File: src/rtl/baud_pkg.sv
// Shared constants, divisor types and width helper for the fractional baud generator.
package baud_pkg;

    localparam int BAUD_N   = 16;
    localparam int BAUD_F   = 4;
    localparam int BAUD_OSR = 16;

    typedef logic [BAUD_N-1:0] dvsr_int_t;
    typedef logic [BAUD_F-1:0] dvsr_frac_t;

    function automatic int phase_w(input int osr);
        return $clog2(osr);
    endfunction

endpackage

File: src/rtl/baud_frac_acc.sv
// Fractional error accumulator: adds dvsr_frac on every period wrap and flags
// (via carry) that the following period must be one cycle longer.
module baud_frac_acc
    import baud_pkg::*;
#(
    parameter int F = BAUD_F
) (
    input  logic         clk,
    input  logic         rst,
    input  logic         clr,
    input  logic         step,
    input  logic [F-1:0] frac,
    output logic         carry
);

    logic [F-1:0] acc;

    always_ff @(posedge clk or posedge rst) begin
        if (rst) begin
            acc   <= '0;
            carry <= 1'b0;
        end else if (clr) begin
            acc   <= '0;
            carry <= 1'b0;
        end else if (step) begin
            {carry, acc} <= {1'b0, acc} + {1'b0, frac};
        end
    end

endmodule

File: src/rtl/baud_gen_frac.sv
// Fractional-N baud tick generator: s_tick every dvsr_int+1(+frac) cycles,
// b_tick every OSR s_ticks. Macro BAUD_FRAC_EN compiles in the fractional part.
module baud_gen_frac
    import baud_pkg::*;
#(
    parameter int N   = BAUD_N,
    parameter int F   = BAUD_F,
    parameter int OSR = BAUD_OSR
) (
    input  logic                      clk,
    input  logic                      rst,
    input  logic                      en,
    input  logic                      restart,
    input  logic [N-1:0]              dvsr_int,
    input  logic [F-1:0]              dvsr_frac,
    output logic                      s_tick,
    output logic                      b_tick,
    output logic [phase_w(OSR)-1:0]   phase
);

    localparam int            PW         = phase_w(OSR);
    localparam logic [PW-1:0] PHASE_LAST = PW'(OSR - 1);
    localparam logic [PW-1:0] PHASE_ONE  = PW'(1);
    localparam logic [N:0]    CNT_ONE    = (N + 1)'(1);

    // One extra bit so an all-ones dvsr_int extended by carry still counts to 2^N.
    logic [N:0] cnt;
    logic [N:0] lim;
    logic       carry;
    logic       wrap;

    assign lim  = {1'b0, dvsr_int} + {{N{1'b0}}, carry};
    assign wrap = (cnt >= lim);

`ifdef BAUD_FRAC_EN
    baud_frac_acc #(
        .F(F)
    ) u_frac_acc (
        .clk   (clk),
        .rst   (rst),
        .clr   (restart),
        .step  (en && wrap),
        .frac  (dvsr_frac),
        .carry (carry)
    );
`else
    logic unused_frac;
    assign carry       = 1'b0;
    assign unused_frac = ^dvsr_frac;
`endif

    always_ff @(posedge clk or posedge rst) begin
        if (rst) begin
            cnt    <= '0;
            phase  <= '0;
            s_tick <= 1'b0;
            b_tick <= 1'b0;
        end else if (restart) begin
            cnt    <= '0;
            phase  <= '0;
            s_tick <= 1'b0;
            b_tick <= 1'b0;
        end else if (en) begin
            if (wrap) begin
                cnt    <= '0;
                s_tick <= 1'b1;
                if (phase == PHASE_LAST) begin
                    phase  <= '0;
                    b_tick <= 1'b1;
                end else begin
                    phase  <= phase + PHASE_ONE;
                    b_tick <= 1'b0;
                end
            end else begin
                cnt    <= cnt + CNT_ONE;
                s_tick <= 1'b0;
                b_tick <= 1'b0;
            end
        end else begin
            s_tick <= 1'b0;
            b_tick <= 1'b0;
        end
    end

endmodule

File: config.mk
export PLATFORM = asap7
export DESIGN_NAME = baud_gen_frac
export DESIGN_NICKNAME = d
export VERILOG_FILES = /design/src/rtl/baud_pkg.sv /design/src/rtl/baud_frac_acc.sv /design/src/rtl/baud_gen_frac.sv
export SDC_FILE = /design/constraint.sdc
export NUM_CORES = 1
export LEC_CHECK = 0
export BUFFER_PORTS_ARGS = -buffer_cell BUFx2_ASAP7_75t_R
export CORE_UTILIZATION = 45
export CORNER = TC
export DETAILED_ROUTE_END_ITERATION = 12
export PLACE_DENSITY_LB_ADDON = 0.3
export SLEW_MARGIN = 10
export SYNTH_ARGS = -nofsm -noshare
export SYNTH_HDL_FRONTEND = slang
export SYNTH_SLANG_ARGS = --single-unit
File: constraint.sdc
# times in ps, capacitances in fF
create_clock -name clk -period 570 [get_ports clk]
set_clock_uncertainty 10 [all_clocks]
set_input_delay 142.5 -clock clk [delete_from_list [all_inputs] [get_ports clk]]
set_output_delay 142.5 -clock clk [all_outputs]
set_load 2 [all_outputs]
Word-level counts from Yosys, hierarchy flattened
Cells that the tools add are included.
{"block": "op_classes", "addsub": 2, "order_cmp": 1, "n_eq_ne": 1, "muxes": 14, "reduce_logical": 3}
{"op": "$mux W17", "n": 3}
{"op": "$add A17 B1 Y17 const B", "n": 1}
{"op": "$ge A17 B16 Y1", "n": 1}
{"op": "$mux W4", "n": 4}
{"op": "$mux W1", "n": 7}
{"op": "$add A4 B1 Y4 const B", "n": 1}
{"op": "$eq A4 B4 Y1 const B", "n": 1}
{"op": "$reduce_bool A2 Y1", "n": 2}
{"op": "$reduce_and A2 Y1", "n": 1}
{"block": "totals", "register_bits": 23, "output_inout_bits": 6}

Longest topological paths before layout
Gate-level depths: netlist (run 1).
{"block": "logic_depth", "depth_word": 5, "ltp_mapped": 8, "depth_no_buf": 7}

Worst setup path before layout (run 1)
Ideal clock, no wire load.
{"block": "synth_timing", "path_type": "input -> register", "startpoint": "input en", "endpoint": "register cnt[14]", "setup_ps": 18.5, "arrival_time_ps": 430.6, "slack_ps": 110.8, "stages": 8, "cell_sequence": "BUFx2 NOR2x1 OR5x1 OR5x1 OR3x1 OR2x2 XOR2x2 AND2x4"}
{"block": "synth_via", "elab_chain_len": 1}
{"element": "start, declared", "line_no": "baud_gen_frac.sv:12", "rtl": "input logic en,"}
{"element": "$reduce_bool A2 Y1 (no source line)"}
{"element": "end signal, assigned", "line_no": "baud_gen_frac.sv:75", "rtl": "cnt <= cnt + CNT_ONE;"}
{"element": "end, declared", "line_no": "baud_gen_frac.sv:27", "rtl": "logic [N:0] cnt;"}
Every way passes these cells.
A chain may end at the register's enable or synchronous reset.

Worst setup path after layout (run 1)
Same ends and word-level chain as after synthesis.

==> results.yml, run 1 <==
worst_setup_path:
  worstPathRequired_ps: 595
  crit_family: "simple AND/OR/NAND/NOR gates"
  crit_path_end: "cnt[14]$_DFFE_PP0P_"
  crit_arrival_ps: 449
  worstSetupStartpoint: "en"
  crit_slowest_cell: "OR5x1"
  path_buf_inv: 1
  reg2reg_from: "cnt[1]$_DFFE_PP0P_"
  crit_cells: 8
  crit_top_cell: "OR5x1"
  path_max_fanout: 9
  critPathLaunchType: "input pin"
  criticalPathCategory: "in -> reg"
  reg2reg_slack_ps: 157
  critPathMaxStageDelay_ps: 65
  rr_worst_depth: 7
  r2r_end: "cnt[14]$_DFFE_PP0P_"
  path_cells: "BUFx2, NOR2x1, OR5x1, OR5x1, OR3x1, OR2x2, XOR2x2, AND2x4"
  critPathCaptureType: "flip-flop"
drt:
  drtAntennaViolNets: 0
  dr.pass1.iters: 2
  detail_route.drc_violations: 0
  vias_per_cell: 5.99
  first_iter_violations: 23
  vias: 1414
  wl_per_cell_um: 1.43
  routed_wirelength_um: 338
floorplanning:
  die-width_um: 8.73
  die_h_um: 8.73
  dieArea_um2: 76.2
  io_pins: 30
  start_util_pct: 47.0
  core_region_area_um2: 43.4
  fp-row-count: 24
final_layout:
  diodes: 0
  drive_gt1_share_pct: 40.4
  nets: 213
  syn_to_final_growth_pct: 21.0
  num-fill-cells: 226
sta:
  min_period_over_period_pct: 74.4
  rsz0062_at_grt: "false"
  hold_viol_final: 0
  relSlewSlack_pct: 40.8
  setup-tns-final_ps: 0
  fin_crit_ps: 424
  finalSetupViolCount: 0
  worst_slack_ps: 146
  slew_violations: 0
  tightestPinTransition_ps: 190
  clock.fmax_mhz: 2360
global_routing:
  grt_pass1_vias: 1351
  overflow: 0
  grt_max_degree: 23
  track_usage_pct: 5.91
  grt_pass1_wl_um: 590
pwr:
  power.leakage_nw: 17.7
  powerDensity_mw_per_mm2: 2350
  ir_drop_mv: 0.705
cts:
  cts_setup_buffers: 0
  ctsLongestPathBuffers: 2
  cts_tree: "done"
  h-tree-depth: 1
  cts_made_buffers: 3
  clk_latency_ps: 49
  holdBufCountCts: 0
  cts_resized: 0
  cts.clk_slew.worst_paths_ps: 41
  numClockSinks: 22
  root_buffer: "BUFx2"
status:
  outcome: "completed"
synthesis:
  ys_ff_latch: 22
  synth_area_per_cell_um2: 0.146
  synth_cell_types: 28
  synthCells: 140
  ys_warn_count: 1
  ys_seq_area_share_pct: 40.9
  syn-cell-area_um2: 20.4
placed_design:
  post-place-ws_ps: 94.4
  hpwl_um: 270
  place.gp.congestion: 0.485
  port-buffer-count: 25
job:
  drv_cap: 0
min_path:
  hold_path.class: "reg -> reg"
==> logic make-up after synthesis <==
family          synth area share, %
compound gates                 15.2
xor+xnor                       10.2
fa+ha+maj                      2.58
buf+inv                        3.08
flops                          40.9
other cells                   0.215
simple gates                   27.8
==> layout make-up <==
cell class | instances | area, µm² | share of cell area [%]
timing repair buffer | 25 | 1.82 | 7.39
sequential | 22 | 8.34 | 33.8
tie | 22 | 0.962 | 3.90
inverter | 11 | 0.481 | 1.95
clock inverter | 1 | 0.0729 | 0.296
clock buffer | 3 | 0.219 | 0.887
multi-input combinational | 104 | 11.4 | 46.1
tap | 48 | 1.40 | 5.67
==> sequential cells by signal (all words and copies together) (netlist names) <==
register	count
b_tick	1
phase	4
cnt	16
s_tick	1
==> cell usage after synthesis (all sizes together) <==
master	n	area share [%]
NAND3	1	0.79
NOR3	1	0.79
OR2	9	3.9
AND4	2	1.0
INV	11	2.4
OAI21	5	2.9
AO22	1	0.64
OA21	7	3.5
NAND2	10	4.3
TIEHI	1	0.21
AND2	8	3.7
XNOR2	7	5.5
AO21	2	0.86
OAI22	1	0.72
XOR2	6	4.7
OR4	3	1.5
AND3	13	5.6
OA22	2	1.4
OA211	4	2.3
MAJ	4	2.6
BUF	2	0.72
OR3	5	2.1
NOR2	7	3.0
AOI21	2	1.1
DFFASRHQN	22	41
OR5	2	1.1
AOI211	2	1.7
==> worst min-delay path by stage <==
stage                             to                  from  cells past startpoint
floorplan           b_tick$_DFF_PP0_  phase[2]$_DFFE_PP0P_                      2
global placement    b_tick$_DFF_PP0_  phase[2]$_DFFE_PP0P_                      2
detailed placement  b_tick$_DFF_PP0_  phase[2]$_DFFE_PP0P_                      2
CTS                 b_tick$_DFF_PP0_  phase[2]$_DFFE_PP0P_                      2
global route        b_tick$_DFF_PP0_  phase[2]$_DFFE_PP0P_                      2
finish              b_tick$_DFF_PP0_  phase[2]$_DFFE_PP0P_                      2
==> power breakdown <==
part	switching, mW	leakage [nW]	internal (mW)
Clock	0.0149	0.281	0.00622
Combinational	0.00592	14.3	0.00496
Sequential	0.000740	3.11	0.0252
==> worst min-delay path, delay by kind of cell (launching register included) <==
family	cells	cell delay [ps]
buffers and inverters	1	14
flip-flops	1	59
AND/OR/NAND/NOR	1	18
==> per-stage QoR <==
step                util, %  total power, mW  area (µm²)  hold WS, ps  std cells
finish                 56.9           0.0580        24.7         57.9        236
detailed placement     56.2           0.0379        24.4         60.7        232
global route           56.9           0.0602        24.7         61.8        236
global placement       56.2           0.0377        24.4         58.7        232
floorplan                 -           0.0342        21.3         65.5        161
CTS                    56.9           0.0584        24.7         58.2        236
==> layout by cell type, fill, tap and decap left out <==
cell type,n
AOI21x1,2
NOR2x1,7
AO21x1,2
INVx3,1
DFFASRHQNx1,22
NAND2x1,10
OR4x1,3
OR3x1,5
NOR3x1,1
AOI211x1,2
OA21x2,7
OAI22x1,1
AO22x1,1
INVx1,11
OR2x2,9
AND2x2,7
AND4x1,2
OA22x2,2
AND2x4,1
NAND3x1,1
OR5x1,2
XNOR2x2,7
BUFx2,28
OAI21x1,5
XOR2x2,6
TIEHIx1,22
MAJx2,4
AND3x1,13
OA211x2,4
==> routing by layer <==
layer	vias up	GRT usage (%)	routed length, µm
M2	764	13.1	129
M6	0	0	0
M3	80	12.0	170
M4	15	1.88	28
M1	555	-	-
M7	-	0	0
M5	0	1.74	9
Power figures use the tool's default switching activity.
==> inputs of run 2 (changes only) <==
Clock period 570 ps to 370 ps, I/O delays scaled along.
==> results.yml, run 2 (synthesis gave the netlist of run 1 again) <==
status:
  outcome: "completed"
final_layout:
  nets: 224
  syn_to_final_growth_pct: 26.5
  drive_gt1_share_pct: 44.2
  regMostFlops: "cnt"
  top_regs: "cnt (16), phase (4)"
  regArea_um2: 8.34
  largest_reg_flops: 16
  num-fill-cells: 226
  most-common-layout-cells: "BUFx2, DFFASRHQNx1, TIEHIx1"
  multiInputGateArea_um2: 11.4
  layout_commonest_cell: "BUFx2"
  diodes: 0
worst_setup_path:
  reg2reg_slack_ps: 7
  crit_family: "simple AND/OR/NAND/NOR gates"
  critPathCaptureType: "flip-flop"
  critPathLaunchType: "flip-flop"
  worstPathRequired_ps: 394
  crit_slowest_cell: "DFFASRHQNx1"
  path_cells: "OR4x1, OR5x1, OR5x1, OR3x1, OR2x2, XOR2x2, AND2x4"
  criticalPathCategory: "reg -> reg"
  rr_worst_depth: 7
  crit_arrival_ps: 387
  critPathMaxStageDelay_ps: 67
  path_max_fanout: 5
  r2r_end: "cnt[14]$_DFFE_PP0P_"
  path_buf_inv: 0
  reg2reg_from: "cnt[2]$_DFFE_PP0P_"
  crit_top_cell: "OR5x1"
global_routing:
  use_m2_pct: 12.3
  grt-busiest-layer: "M3"
  overflow: 0
  grt_max_degree: 23
  grt_util_m4_pct: 2.57
  grt_pass1_vias: 1380
  grt_pass1_wl_um: 610
  use_m3_pct: 13.0
  track_usage_pct: 6.22
cts:
  cts_made_buffers: 3
  cts_tree: "done"
  cts.clk_slew.worst_paths_ps: 38
  numClockSinks: 22
  root_buffer: "BUFx2"
  holdBufCountCts: 0
  h-tree-depth: 1
  cts_resized: 0
  clk_latency_ps: 48
  ctsLongestPathBuffers: 2
drt:
  wl_per_cell_um: 1.49
  dr.pass1.iters: 2
  vias: 1472
  drtAntennaViolNets: 0
  first_iter_violations: 11
  routed_wirelength_um: 368
  detail_route.drc_violations: 0
  vias_per_cell: 5.96
placed_design:
  port-buffer-count: 25
  place.gp.congestion: 0.497
  hpwl_um: 296
pwr:
  powerDensity_mw_per_mm2: 3790
  power_frac_seq_pct: 40.2
  power.leakage_nw: 19.9
  p_clk_share_pct: 40.0
  p_total_mw: 0.0977
  comb_power_share_pct: 19.8
  power_switching_mw: 0.0325
  switching_share_pct: 33.2
  p_int_mw: 0.0652
  ir_drop_mv: 1.24
sta:
  relSlewSlack_pct: 40.0
  min_period_over_period_pct: 98.1
  clock.fmax_mhz: 2750
  hold_viol_final: 0
  finalSetupViolCount: 0
  fin_crit_ps: 363
  setup-tns-final_ps: 0
  tightestPinTransition_ps: 192
  slew_violations: 0
  rsz0062_at_grt: "false"
min_path:
  hold_path.class: "reg -> reg"
  min_from: "phase[2]$_DFFE_PP0P_"
  hold_end: "b_tick$_DFF_PP0_"
  hold_path_depth: 2
floorplanning:
  dieArea_um2: 76.2
  start_util_pct: 47.0
  fp-row-count: 24
  io_pins: 30
  die-width_um: 8.73
  core_region_area_um2: 43.4
  die_h_um: 8.73
job:
  drv_cap: 0
==> run 2: cell count changes in the layout (fill, tap and decap cells not counted) <==
cell    delta
BUFx3     +11
BUFx8      +1
INVx3      -1
NOR2x1     -1
NOR2x2     +1
==> run 2: repair_timing <==
| action | 4_1_cts | 5_1_grt |
|---|---|---|
| endpoints found under the hold margin | 0 | 0 |
| setup buffers | 0 | 2 |
| endpoints found under the setup margin | 0 | 1 |
==> run 2: worst reg2reg max path, delay by kind of cell (launching register included) <==
kind                      cells  stage delay, ps
and+or+nand+nor               6             236
xor gates and xnor gates      1              36
DFF                           1              67
==> run 2: worst max path at each step <==
stage | start | end | slack (ps) | depth (start not counted)
detailed placement | restart | cnt[14]$_DFFE_PP0P_ | -12 | 8
finish | cnt[2]$_DFFE_PP0P_ | cnt[14]$_DFFE_PP0P_ | 7 | 7
global route | cnt[2]$_DFFE_PP0P_ | cnt[14]$_DFFE_PP0P_ | 0.6 | 7
global placement | restart | cnt[14]$_DFFE_PP0P_ | -9 | 8
floorplan | en | cnt[14]$_DFFE_PP0P_ | -10 | 8
CTS | cnt[3]$_DFFE_PP0P_ | cnt[14]$_DFFE_PP0P_ | 3 | 7
==> run 2: final cells by class <==
| cell class | count | share of cell area, % |
|---|---|---|
| flip-flops and latches | 22 | 32.3 |
| inverters | 11 | 1.87 |
| clock buffers | 4 | 1.53 |
| repair buffers | 36 | 10.8 |
| multi-input cells | 104 | 44.3 |
| tie cells | 22 | 3.73 |
| well taps | 48 | 5.43 |
==> run 2: power groups by stage <==
stage	Combinational [mW]	Clock (mW)	Sequential, mW
after floorplan	0.0120	0	0.0414
after global placement	0.0188	0	0.0408
after detailed placement	0.0192	0	0.0408
after CTS	0.0193	0.0392	0.0393
after global routing	0.0203	0.0409	0.0393
final	0.0194	0.0391	0.0393
==> run 2: metal layers <==
metal	part of all wire, %	wire length [µm]	vias to the layer above
M7	0	0	-
M6	0	0	0
M5	5.2	19	0
M4	7.1	26	17
M3	52	191	70
M2	36	131	808
M1	-	-	577
==> run 2: stage by stage <==
step	instance area, µm²	util, %	instances	hold WS (ps)	setup slack [ps]
floorplan	21.5	-	161	65.5	-10.1
global placement	25.2	58.1	241	61.4	-9.23
detailed placement	25.2	58.1	241	61.2	-12.1
CTS	25.6	59.0	245	58.6	3.03
global route	25.8	59.4	247	59.0	0.578
finish	25.8	59.4	247	58.4	6.87
==> inputs of run 3 (changes only) <==
Settings changed: CORE_UTILIZATION 45 to 50.
==> results.yml, run 3 (synthesis gave the netlist of run 1 again) <==
final_layout:
  drive_gt1_share_pct: 43.7
  nets: 223
  fin_cells: 243
  top_regs: "cnt (16), phase (4)"
  syn_to_final_growth_pct: 25.0
  layout_commonest_cell: "BUFx2"
  largest_reg_flops: 16
  num-fill-cells: 233
  most-common-layout-cells: "BUFx2, DFFASRHQNx1, TIEHIx1"
  regMostFlops: "cnt"
  diodes: 0
floorplanning:
  fp-row-count: 23
  io_pins: 30
  dieArea_um2: 70.3
  die-width_um: 8.38
  core_region_area_um2: 39.2
  die_h_um: 8.38
  start_util_pct: 52.0
sta:
  relSlewSlack_pct: 40.7
  fin_crit_ps: 354
  hold_viol_final: 0
  finalSetupViolCount: 0
  clock.fmax_mhz: 2830
  worst_slack_ps: 16.2
  rsz0062_at_grt: "false"
  tightestPinTransition_ps: 190
  holdWs_ps: 59.9
  min_period_over_period_pct: 95.6
  slew_violations: 0
worst_setup_path:
  crit_arrival_ps: 376
  critPathMaxStageDelay_ps: 70
  critPathCaptureType: "flip-flop"
  critPathLaunchType: "flip-flop"
  criticalPathCategory: "reg -> reg"
  worstPathRequired_ps: 392
  crit_slowest_cell: "DFFASRHQNx1"
  path_max_fanout: 3
  path_buf_inv: 0
  path_cells: "OR4x1, OR5x1, OR5x1, OR3x1, OR2x2, XOR2x2, AND2x4"
  crit_family: "simple AND/OR/NAND/NOR gates"
  crit_top_cell: "OR5x1"
global_routing:
  track_usage_pct: 7.01
  grt-busiest-layer: "M3"
  use_m3_pct: 15.7
  grt_pass1_wl_um: 624
  grt_max_degree: 23
  grt_util_m4_pct: 1.68
  grt_pass1_vias: 1466
  use_m2_pct: 14.1
  overflow: 0
cts:
  cts_resized: 0
  cts.clk_slew.worst_paths_ps: 34
  numClockSinks: 22
  cts_setup_buffers: 0
  ctsLongestPathBuffers: 2
  clk_latency_ps: 47
  cts_tree: "done"
  root_buffer: "BUFx2"
  holdBufCountCts: 0
  cts_made_buffers: 3
  h-tree-depth: 1
pwr:
  p_total_mw: 0.0870
  power.leakage_nw: 19.4
  powerDensity_mw_per_mm2: 3410
  ir_drop_mv: 1.37
placed_design:
  port-buffer-count: 25
  hpwl_um: 306
  post-place-ws_ps: 4.41
  place.gp.congestion: 0.464
  dpl.cell_count: 240
drt:
  first_iter_violations: 24
  vias: 1433
  wl_per_cell_um: 1.54
  drtAntennaViolNets: 0
  routed_wirelength_um: 374
  detail_route.drc_violations: 0
  dr.pass1.iters: 2
  vias_per_cell: 5.90
status:
  outcome: "completed"
job:
  drv_cap: 0
min_path:
  hold_path.class: "reg -> reg"
run 3: changes by cell type in the layout (fill, tap and decap cells not counted):
cell,previous run,this run
BUFx8,1,0
BUFx3,11,10
run 3: tightest hold or removal path, delay by kind of cell, from the launching register on:
kind                   cells  cell delay [ps]
AND/OR/NAND/NOR            1               18
buffers and inverters      1               15
flip-flops                 1               57
run 3: area by class of cell:
cell class | count | area, µm² | share of cell area, %
multi-input combinational | 104 | 11.4 | 44.9
sequential | 22 | 8.34 | 32.7
timing repair buffer | 35 | 2.70 | 10.6
tap | 46 | 1.34 | 5.27
tie | 22 | 0.962 | 3.78
inverter | 11 | 0.481 | 1.89
clock buffer | 3 | 0.219 | 0.859
run 3: path summary, 6_finish.rpt:
path                            slack (ps)                  from  cells past startpoint                  end
worst max-delay path                    16    cnt[0]$_DFFE_PP0P_                      7  cnt[14]$_DFFE_PP0P_
worst min-delay path                    60  phase[2]$_DFFE_PP0P_                      2     b_tick$_DFF_PP0_
worst max register to register          16    cnt[0]$_DFFE_PP0P_                      7  cnt[14]$_DFFE_PP0P_
worst min register to register          60  phase[2]$_DFFE_PP0P_                      2     b_tick$_DFF_PP0_
max in group asynchronous              239                   rst                      2   cnt[7]$_DFFE_PP0P_
min in group asynchronous               77                   rst                      2  cnt[14]$_DFFE_PP0P_
run 3: layer usage:
| metal | routed length (µm) | up-vias |
|---|---|---|
| M1 | - | 574 |
| M2 | 131 | 783 |
| M3 | 202 | 56 |
| M4 | 21 | 20 |
| M5 | 18 | 0 |
| M6 | 0 | 0 |
| M7 | 0 | - |
run 3: report_power, final:
group	switching, mW	internal, mW	total (mW)
Clock	0.0196	0.00851	0.0281
Combinational	0.0106	0.00884	0.0194
Sequential	0.000434	0.0390	0.0394
Total	0.0306	0.0563	0.0870
run 3: through the flow:
stage,setup TNS (ps),util (%),instance area [µm²]
CTS,0,64.9,25.5
detailed placement,0,64.4,25.3
global route,0,64.9,25.5
finish,0,64.9,25.5
floorplan,-10.1,-,21.5
global placement,0,64.4,25.3
